--- src/rtl/multicycle_control.sv ---
// Multicycle RISC-V style control unit: Moore FSM sequencing fetch, decode
// and execute steps, plus the ALU-operation and immediate-format decoders.
module multicycle_control (
  input  logic       clk,
  input  logic       rst,
  input  logic [6:0] op,
  input  logic [2:0] funct3,
  input  logic       funct7b5,
  input  logic       zero,
  output logic       pc_write,
  output logic       adr_src,
  output logic       mem_write,
  output logic       ir_write,
  output logic [1:0] result_src,
  output logic [1:0] alu_src_a,
  output logic [1:0] alu_src_b,
  output logic [1:0] imm_src,
  output logic       reg_write,
  output logic [2:0] alucontrol,
  output logic [3:0] state
);

  localparam logic [6:0] OpLoad   = 7'b0000011;
  localparam logic [6:0] OpStore  = 7'b0100011;
  localparam logic [6:0] OpRtype  = 7'b0110011;
  localparam logic [6:0] OpItype  = 7'b0010011;
  localparam logic [6:0] OpJal    = 7'b1101111;
  localparam logic [6:0] OpBranch = 7'b1100011;

  localparam logic [2:0] AluAdd = 3'b000;
  localparam logic [2:0] AluSub = 3'b001;
  localparam logic [2:0] AluAnd = 3'b010;
  localparam logic [2:0] AluOr  = 3'b011;

  typedef enum logic [3:0] {
    StFetch    = 4'd0,
    StDecode   = 4'd1,
    StMemAdr   = 4'd2,
    StMemRead  = 4'd3,
    StMemWb    = 4'd4,
    StMemWrite = 4'd5,
    StExecuteR = 4'd6,
    StAluWb    = 4'd7,
    StExecuteI = 4'd8,
    StJal      = 4'd9,
    StBeq      = 4'd10
  } state_e;

  state_e     state_q, state_d;
  logic [2:0] alu_decoded;
  logic       pc_write_raw, mem_write_raw, ir_write_raw, reg_write_raw;

  // State register with synchronous reset back to fetch.
  always_ff @(posedge clk) begin
    if (rst) begin
      state_q <= StFetch;
    end else begin
      state_q <= state_d;
    end
  end

  // ALU operation from funct fields; only R-type may turn funct3 000 into sub.
  always_comb begin
    alu_decoded = AluAdd;
    case (funct3)
      3'b000:  alu_decoded = (op == OpRtype && funct7b5) ? AluSub : AluAdd;
      3'b111:  alu_decoded = AluAnd;
      3'b110:  alu_decoded = AluOr;
      default: alu_decoded = AluAdd;
    endcase
  end

  // Immediate format is a pure function of the opcode in every state.
  always_comb begin
    imm_src = 2'b00;
    case (op)
      OpStore:  imm_src = 2'b01;
      OpBranch: imm_src = 2'b10;
      OpJal:    imm_src = 2'b11;
      default:  imm_src = 2'b00;
    endcase
  end

  // Next-state and Moore outputs; pc_write in BEQ is the only input-dependent output.
  always_comb begin
    state_d       = StFetch;
    pc_write_raw  = 1'b0;
    adr_src       = 1'b0;
    mem_write_raw = 1'b0;
    ir_write_raw  = 1'b0;
    result_src    = 2'b00;
    alu_src_a     = 2'b00;
    alu_src_b     = 2'b00;
    reg_write_raw = 1'b0;
    alucontrol    = AluAdd;
    case (state_q)
      StFetch: begin
        ir_write_raw = 1'b1;
        alu_src_b    = 2'b10;
        result_src   = 2'b10;
        pc_write_raw = 1'b1;
        state_d      = StDecode;
      end
      StDecode: begin
        alu_src_a = 2'b01;
        alu_src_b = 2'b01;
        case (op)
          OpLoad, OpStore: state_d = StMemAdr;
          OpRtype:         state_d = StExecuteR;
          OpItype:         state_d = StExecuteI;
          OpJal:           state_d = StJal;
          OpBranch:        state_d = StBeq;
          default:         state_d = StFetch;
        endcase
      end
      StMemAdr: begin
        alu_src_a = 2'b10;
        alu_src_b = 2'b01;
        state_d   = (op == OpLoad) ? StMemRead : StMemWrite;
      end
      StMemRead: begin
        adr_src = 1'b1;
        state_d = StMemWb;
      end
      StMemWb: begin
        result_src    = 2'b01;
        reg_write_raw = 1'b1;
        state_d       = StFetch;
      end
      StMemWrite: begin
        adr_src       = 1'b1;
        mem_write_raw = 1'b1;
        state_d       = StFetch;
      end
      StExecuteR: begin
        alu_src_a  = 2'b10;
        alucontrol = alu_decoded;
        state_d    = StAluWb;
      end
      StExecuteI: begin
        alu_src_a  = 2'b10;
        alu_src_b  = 2'b01;
        alucontrol = alu_decoded;
        state_d    = StAluWb;
      end
      StAluWb: begin
        reg_write_raw = 1'b1;
        state_d       = StFetch;
      end
      StJal: begin
        alu_src_a    = 2'b01;
        alu_src_b    = 2'b10;
        pc_write_raw = 1'b1;
        state_d      = StAluWb;
      end
      StBeq: begin
        alu_src_a    = 2'b10;
        alucontrol   = AluSub;
        pc_write_raw = zero && (funct3 == 3'b000);
        state_d      = StFetch;
      end
      default: state_d = StFetch;
    endcase
  end

  // Write enables are held off for the whole time reset is asserted.
  assign pc_write  = pc_write_raw & ~rst;
  assign mem_write = mem_write_raw & ~rst;
  assign ir_write  = ir_write_raw & ~rst;
  assign reg_write = reg_write_raw & ~rst;
  assign state     = state_q;

endmodule

--- config.mk ---
export PLATFORM = ihp-sg13g2
export DESIGN_NAME = multicycle_control
export DESIGN_NICKNAME = d
export VERILOG_FILES = /design/src/rtl/multicycle_control.sv
export SDC_FILE = /design/constraint.sdc
export NUM_CORES = 1
export LEC_CHECK = 0
export BUFFER_PORTS_ARGS = -buffer_cell sg13g2_buf_1
export CAP_MARGIN = 40
export CORE_AREA = 20 20 83 86
export CTS_CLUSTER_SIZE = 4
export DETAILED_ROUTE_END_ITERATION = 8
export DIE_AREA = 0 0 103 106
export PLACE_DENSITY = 0.62
export SKIP_CTS_REPAIR_TIMING = 1
export SYNTH_ARGS = -nofsm -noshare
export SYNTH_HDL_FRONTEND = slang
export SYNTH_SLANG_ARGS = --single-unit
--- constraint.sdc ---
create_clock -name clk -period 0.9 [get_ports clk]
set_clock_uncertainty 0.2 [all_clocks]
set_input_delay 0.18 -clock clk [delete_from_list [all_inputs] [get_ports clk]]
set_output_delay 0.18 -clock clk [all_outputs]
set_load 0.01 [all_outputs]
==> impl_metrics.json, run 1 <==
{
  "status": "finished, violations left",
  "violations": "setup timing",
  "timing.rr.end": "state[1]",
  "grt-busiest-layer": "Metal2",
  "fp.dieW_um": 103,
  "drv_cap": 0,
  "insertedDiodeCount": 0,
  "antenna_left": 0,
  "worst_pin_slew_ns": 0.173,
  "setup-tns-final_ns": -5.47,
  "synth_area_per_cell_um2": 11.7,
  "dr.pass1.iters": 4,
  "vias_per_cell": 5.09,
  "drive_gt1_share_pct": 44.3,
  "cts.sinks": 4,
  "irDropWorstVdd_v": 0.00556,
  "drt-total-wl_mm": 3.81,
  "synth.distinct_cells": 28,
  "synth-main-ff-cell": "dfrbpq_1",
  "clk_pin_slew_worst_paths_ns": 0.03,
  "grt_pass1_wl_mm": 5.25,
  "dr.first_iter.drc_count": 78,
  "fp.dieH_um": 106,
  "ff2ff_path_depth": 8,
  "port_buffers": 32,
  "critPathCaptureType": "primary output",
  "io_pins": 34,
  "maxSlewViolCount": 0,
  "clock_latency_ns": 0.13,
  "worstPathArrival_ns": 0.91,
  "relSlewSlack_pct": 93.1,
  "grt_pass1_vias": 830,
  "reg2reg_slack_ns": -0.26,
  "dp_hpwl_mm": 2.94,
  "grt_util_metal3_pct": 5.56,
  "start_util_pct": 26.1,
  "cts-root-buf": "buf_2",
  "cts_made_buffers": 3,
  "startpoint_type": "register",
  "r2r_start": "state[1]",
  "dieArea_um2": 10900,
  "rsz0062_at_grt": "true",
  "critPathMaxFanout": 5,
  "synth_seq_cells": 4,
  "antenna_found_initial": 0,
  "finalHoldViolations": 0,
  "worst_slack_ns": -0.391,
  "grt_max_degree": 9,
  "cp-startpoint": "state[2]",
  "use_metal4_pct": 0,
  "hp-class": "primary input to register",
  "wire_per_inst_um": 21.7,
  "yosysWarnings": 1,
  "syn_inst": 84,
  "cp.required_ns": 0.52,
  "syn2layout_area_growth_pct": 119,
  "power_leakage_nw": 118,
  "cts_tree": "built",
  "crit_path_end": "ir_write",
  "mostFrequentLayoutCell": "buf_1",
  "via_count": 895,
  "drc": 0,
  "setup_viol": 23,
  "grt_util_all_layers_pct": 4.26,
  "period_share_pct": 143,
  "clockBufferDepth": 2,
  "taps": 0,
  "syn_area_um2": 985,
  "cts-htree-levels": 1,
  "fin_util_pct": 57.3,
  "drv_fanout": 0,
  "place_congestion": 0.548,
  "largest_reg_flops": 4,
  "fp.coreArea_um2": 3770,
  "ys_seq_area_share_pct": 19.9,
  "rows": 16,
  "grt_overflow": 0,
  "critPathKind": "register to primary output",
  "min_period_ns": 1.29,
  "clock.fmax_mhz": 775,
  "fillers": 226,
  "nNetsFinal": 192,
  "grt_use_metal2_pct": 12.6,
  "cellPowerDensity_nw_per_um2": 270,
  "mostFrequentLayoutCells": "buf_1 (47), buf_2 (28), buf_8 (16)"
}
==> kinds of logic (layout without fill, tap and decap cells) <==
kind of cell,count (synthesis),count (layout),share of synthesized area [%]
flops,4,4,19.9
simple gates,56,56,55.4
xor+xnor,2,2,2.95
compound gates,13,13,13.1
buf+inv,7,96,7.18
other cells,2,5,1.47
==> cells in the mapped netlist, types with 2 or more instances <==
| cell | instances | area [um^2] |
|---|---|---|
| nor4_1 | 3 | 32.7 |
| or2_1 | 3 | 27.2 |
| nor2b_1 | 4 | 36.3 |
| o21ai_1 | 5 | 45.4 |
| and2_1 | 2 | 18.1 |
| nor2_1 | 8 | 58.1 |
| inv_1 | 2 | 10.9 |
| or3_1 | 2 | 25.4 |
| nand2b_1 | 5 | 45.4 |
| xnor2_1 | 2 | 29.0 |
| nor2b_2 | 2 | 25.4 |
| nor3_1 | 8 | 72.6 |
| buf_1 | 3 | 21.8 |
| a22oi_1 | 3 | 32.5 |
| nand3_1 | 3 | 27.2 |
| dfrbpq_1 | 4 | 196 |
| nand4_1 | 5 | 54.4 |
| nor3_2 | 2 | 32.7 |
| nand2_1 | 6 | 43.5 |
| a21oi_1 | 4 | 36.3 |
==> power by group <==
| group | internal, mW | switching, mW | total, mW |
|---|---|---|---|
| combinational | 0.130 | 0.0947 | 0.225 |
| clock | 0.0649 | 0.0429 | 0.108 |
| sequential | 0.247 | 0.00383 | 0.251 |
==> worst min-delay path by stage <==
| stage | start | end | slack [ns] | depth (start not counted) |
|---|---|---|---|---|
| after floorplan | rst | state[0] | 0.1 | 3 |
| after global placement | state[1] | state[0] | 0.22 | 2 |
| after detailed placement | state[1] | state[0] | 0.22 | 2 |
| after CTS | rst | state[0] | 0.18 | 5 |
| after global routing | op[6] | state[1] | 0.20 | 5 |
| final | op[6] | state[1] | 0.17 | 5 |
==> cell type report <==
cell class                 instances  area, um^2  area share, %
clock buffer                       3        27.2           1.26
inverter                           2        10.9          0.504
multi-input combinational         71         833           38.5
sequential                         4         203           9.40
tie                                5        36.3           1.68
timing repair buffer              91        1050           48.6
==> routing by layer <==
metal	up-vias	wire [um]
Metal1	484	-
Metal2	397	2390
Metal3	14	1380
Metal4	0	44
Metal5	-	0
==> per-stage QoR <==
step	std cells	hold slack [ns]	cell area (um^2)	power, mW	setup WS [ns]
after floorplan	87	0.0979	1070	0.317	-0.124
after global placement	161	0.217	1610	0.395	-0.268
after detailed placement	161	0.219	1610	0.399	-0.329
after CTS	164	0.179	1640	0.505	-0.398
after global routing	176	0.197	2160	0.614	-0.462
final	176	0.168	2160	0.584	-0.391
==> critical path: stages (launching register included) <==
cell	delay, ns
dfrbpq_2	0.20
buf_2	0.08
buf_8	0.08
or3_1	0.19
nor3_2	0.12
buf_2	0.11
No activity file was read; power rests on OpenSTA's default activity.
==> run 2, diff against run 1 <==
--- a/config.mk
+++ b/config.mk
@@ -11,7 +11,7 @@
 export CTS_CLUSTER_SIZE = 4
 export DETAILED_ROUTE_END_ITERATION = 8
 export DIE_AREA = 0 0 103 106
-export PLACE_DENSITY = 0.62
+export PLACE_DENSITY = 0.6
 export SKIP_CTS_REPAIR_TIMING = 1
 export SYNTH_ARGS = -nofsm -noshare
 export SYNTH_HDL_FRONTEND = slang
==> constraint.sdc (replaced) <==
create_clock -name clk -period 1.5 [get_ports clk]
set_clock_uncertainty 0.2 [all_clocks]
set_input_delay 0.3 -clock clk [delete_from_list [all_inputs] [get_ports clk]]
set_output_delay 0.3 -clock clk [all_outputs]
set_load 0.01 [all_outputs]
==> run 2 against run 1 <==
  * The run now ends clean
  * Core utilization down 23 points
  * Via count down 20%
  * Non-clock buffer count down 47
  * Register-to-register slack better by 0.59 ns
  * Die area unchanged
  * Worst setup slack better by 0.43 ns
==> impl_metrics.json, run 2 (synthesis results as in run 1) <==
{
  "mostFrequentLayoutCells": "buf_1 (42), nor3_1 (8), nor2_1 (8)",
  "vias_per_cell": 5.58,
  "wl_metal2_mm": 1.47,
  "rsz0062_at_grt": "true",
  "pwr-share-comb_pct": 22.4,
  "setup_viol": 0,
  "mostFrequentLayoutCell": "buf_1",
  "critPathMaxFanout": 5,
  "path_cells": "buf_1 > and4_1 > nand4_1 > or2_1 > nand3_1 > buf_1",
  "cts.sinks": 4,
  "dr.pass1.iters": 4,
  "clockBufferDepth": 2,
  "start_util_pct": 26.1,
  "rows": 16,
  "io_pins": 34,
  "drc": 0,
  "min_period_ns": 1.46,
  "drv_fanout": 0,
  "grt_pass1_wl_mm": 4.63,
  "wl_metal4_um": 4,
  "antenna_left": 0,
  "clk_pin_slew_worst_paths_ns": 0.03,
  "insertedDiodeCount": 0,
  "internal_power_mw": 0.211,
  "grt_max_degree": 9,
  "cellPowerDensity_nw_per_um2": 215,
  "maxSlewViolCount": 0,
  "clock.fmax_mhz": 683,
  "dp_slack_ns": 0.0289,
  "drv_cap": 0,
  "cts_made_buffers": 3,
  "finalHoldViolations": 0,
  "worstPathArrival_ns": 0.96,
  "dieArea_um2": 10900,
  "cp_slowest_cell": "and4_1",
  "irDropWorstVdd_v": 0.00174,
  "nNetsFinal": 145,
  "cp_common_cell": "buf_1",
  "worst_slack_ns": 0.0350,
  "largest_reg_flops": 4,
  "setup-tns-final_ns": 0,
  "port_buffers": 32,
  "critPathCaptureType": "primary output",
  "grt_util_all_layers_pct": 3.78,
  "drt-total-wl_mm": 2.81,
  "hold_ws_ns": 0.153,
  "antenna_found_initial": 0,
  "cts-htree-levels": 1,
  "clock_latency_ns": 0.13,
  "fp.coreArea_um2": 3770,
  "startpoint_type": "primary input",
  "power_leakage_nw": 154,
  "p_seq_share_pct": 54.0,
  "via_count": 720,
  "wl_metal3_mm": 1.33,
  "clockPowerShare_pct": 23.6,
  "cpPeakStageDelay_ns": 0.20,
  "worst_pin_slew_ns": 0.156,
  "grt_overflow": 0,
  "period_share_pct": 97.7,
  "dp_hpwl_mm": 2.44,
  "critPathKind": "primary input to primary output",
  "total_power_mw": 0.279,
  "grt_pass1_vias": 750,
  "cp.required_ns": 1.00,
  "cts_tree": "built",
  "fp.dieW_um": 103,
  "switchingPower_mw": 0.0683,
  "drive_gt1_share_pct": 10.1,
  "cts-root-buf": "buf_2",
  "sw_frac_of_total_pct": 24.4,
  "relSlewSlack_pct": 93.8,
  "hp-class": "register to register",
  "fp.dieH_um": 106,
  "taps": 0,
  "wire_per_inst_um": 21.8,
  "syn2layout_area_growth_pct": 32.0,
  "dr.first_iter.drc_count": 63,
  "status": "finished clean",
  "place_congestion": 0.544
}
-- run 2: power by group through the flow --
stage	registers [mW]	logic (mW)	clock network, mW
after global routing	0.151	0.0708	0.0754
after floorplan	0.151	0.0337	0
after CTS	0.150	0.0629	0.0688
final	0.151	0.0625	0.0659
after detailed placement	0.152	0.0627	0
after global placement	0.152	0.0618	0
-- run 2: worst max-delay path: cells and delay by family --
family / cells / cell delay, ns
buffers and inverters: 2 / 0.20
AND/OR/NAND/NOR: 4 / 0.47
-- run 2: cell type report --
cell class              instances  area [um^2]
repair buffers                 44          323
inverters                       2         10.9
multi-input cells              71          704
fillers                       278         2470
tie cells                       5         36.3
flip-flops and latches          4          200
clock buffers                   3         27.2
-- run 2: metal layers --
layer   global-route usage, %  share of wire, %
Metal2                   9.66                53
Metal3                   5.99                47
Metal4                      0              0.14
Metal5                      0                 0
-- run 2: through the flow --
stage                     instances  area [um^2]  util [%]
after global routing            129         1300      34.5
after detailed placement        124         1250      33.2
after CTS                       127         1280      33.9
after global placement          124         1250      33.2
final                           129         1300      34.5
after floorplan                  87         1010         -
-- run 2: worst paths after layout --
check                           slack [ns]     start             to  cells past startpoint
worst max-delay path                  0.04     op[5]  alucontrol[0]                      6
worst max register to register        0.33  state[3]       state[1]                      5
worst min register to register        0.15  state[0]       state[0]                      1
worst min-delay path                  0.15  state[0]       state[0]                      1
==> run 3, diff against run 2 <==
--- a/config.mk
+++ b/config.mk
@@ -12,6 +12,7 @@
 export DETAILED_ROUTE_END_ITERATION = 8
 export DIE_AREA = 0 0 103 106
 export PLACE_DENSITY = 0.6
+export REMOVE_ABC_BUFFERS = 1
 export SKIP_CTS_REPAIR_TIMING = 1
 export SYNTH_ARGS = -nofsm -noshare
 export SYNTH_HDL_FRONTEND = slang
==> run 3 against run 2 <==
  * Largest cell class unchanged
  * Non-clock buffer count increased by 3
  * Combinational power is 1% higher
  * Wire length is 3.2% higher
  * Hold slack better by 0.0026 ns
  * Flip-flop and latch count unchanged
  * Cell area increased by 2.7%
  * Worst setup slack better by 0.034 ns
  * Core utilization up 0.91 points
  * Die area did not move
  * Via count grew 2.1%
==> impl_metrics.json, run 3 (synthesis results as in run 1) <==
{
  "cpPeakStageDelay_ns": 0.18,
  "clock.fmax_mhz": 699,
  "finalHoldViolations": 0,
  "irDropWorstVdd_v": 0.00110,
  "period_share_pct": 95.4,
  "cts-root-buf": "buf_2",
  "port_buffers": 32,
  "dieArea_um2": 10900,
  "nNetsFinal": 148,
  "fin_util_pct": 35.4,
  "grt_overflow": 0,
  "mostFrequentLayoutCells": "buf_1 (44), nor3_1 (8), nor2_1 (8)",
  "dr.pass1.iters": 4,
  "total_power_mw": 0.281,
  "critPathMaxFanout": 3,
  "startpoint_type": "primary input",
  "drc": 0,
  "largest_reg_flops": 4,
  "r2r_start": "state[2]",
  "via_count": 735,
  "path_cells": "buf_1 > and4_1 > nand4_1 > or2_1 > nand3_1 > buf_1",
  "grt_max_degree": 9,
  "drv_cap": 0,
  "rows": 16,
  "setup_viol": 0,
  "clockBufferDepth": 2,
  "min_path_cells": 1,
  "worstPathArrival_ns": 0.93,
  "antenna_left": 0,
  "min_period_ns": 1.43,
  "fp.dieH_um": 106,
  "min_to": "state[0]",
  "critPathKind": "primary input to primary output",
  "maxSlewViolCount": 0,
  "status": "finished clean",
  "crit_buf_inv": 2,
  "cts-htree-levels": 1,
  "hold_ws_ns": 0.155,
  "hp-class": "register to register",
  "taps": 0,
  "cts_made_buffers": 3,
  "worst_pin_slew_ns": 0.152,
  "cp_common_cell": "buf_1",
  "cts.sinks": 4,
  "start_util_pct": 26.1,
  "insertedDiodeCount": 0,
  "power_leakage_nw": 155,
  "timing.rr.end": "state[1]",
  "fp.coreArea_um2": 3770,
  "clk_pin_slew_worst_paths_ns": 0.03,
  "relSlewSlack_pct": 94.0,
  "cellPowerDensity_nw_per_um2": 211,
  "syn2layout_area_growth_pct": 35.5,
  "final_cells": 132,
  "fillers": 262,
  "clock_latency_ns": 0.14,
  "place_congestion": 0.543,
  "antenna_found_initial": 0,
  "grt_pass1_wl_mm": 4.47,
  "min-delay-start": "state[0]",
  "dp_hpwl_mm": 2.49,
  "cp.required_ns": 1.00,
  "setup-tns-final_ns": 0,
  "ff2ff_path_depth": 5,
  "grt_util_all_layers_pct": 3.72,
  "dr.first_iter.drc_count": 25,
  "vias_per_cell": 5.57,
  "mostFrequentLayoutCell": "buf_1",
  "drive_gt1_share_pct": 12.1,
  "drv_fanout": 0,
  "grt_pass1_vias": 722,
  "cp_slowest_cell": "and4_1",
  "wire_per_inst_um": 21.9,
  "cts_tree": "built",
  "drt-total-wl_mm": 2.90,
  "fp.dieW_um": 103,
  "cp_top_family": "simple AND/OR/NAND/NOR gates",
  "reg2reg_slack_ns": 0.36,
  "critPathCaptureType": "primary output",
  "io_pins": 34,
  "dp.cells": 126
}
[run 3: worst max path at each step]
| stage | start | to | slack (ns) | cells past startpoint |
|---|---|---|---|---|
| 4_1_cts | state[1] | alu_src_b[0] | 0.01 | 5 |
| 3_5_place_dp | op[4] | imm_src[0] | 0.05 | 6 |
| 5_1_grt | op[4] | imm_src[0] | -0.01 | 6 |
| 2_1_floorplan | state[1] | alucontrol[0] | 0.19 | 4 |
| 6_report | op[1] | alucontrol[0] | 0.07 | 6 |
| 3_3_place_gp | op[4] | imm_src[0] | 0.06 | 6 |
[run 3: through the flow]
step | area, um^2 | setup slack, ns
2_1_floorplan | 947 | 0.194
6_report | 1340 | 0.0688
3_5_place_dp | 1270 | 0.0466
5_1_grt | 1340 | -0.0104
4_1_cts | 1300 | 0.0117
3_3_place_gp | 1270 | 0.0595
[run 3: cell type report]
| class | count | area (um^2) | area share (%) |
|---|---|---|---|
| inverter | 2 | 10.9 | 0.815 |
| sequential | 4 | 201 | 15.1 |
| tie | 5 | 36.3 | 2.72 |
| clock buffer | 3 | 27.2 | 2.04 |
| timing repair buffer | 47 | 352 | 26.4 |
| multi-input combinational | 71 | 708 | 53.0 |
[run 3: report_power, final]
group / total (mW) / internal [mW] / switching (mW)
sequential: 0.151 / 0.148 / 0.00317
clock: 0.0670 / 0.0390 / 0.0279
combinational: 0.0633 / 0.0247 / 0.0386
[run 3: routing by layer]
metal | routed length (um) | share of wire [%] | vias up | track usage [%]
Metal5 | 0 | 0 | - | 0
Metal4 | 33 | 1.1 | 0 | 0
Metal3 | 1140 | 39 | 11 | 5.60
Metal2 | 1730 | 60 | 328 | 9.93
Metal1 | - | - | 396 | -
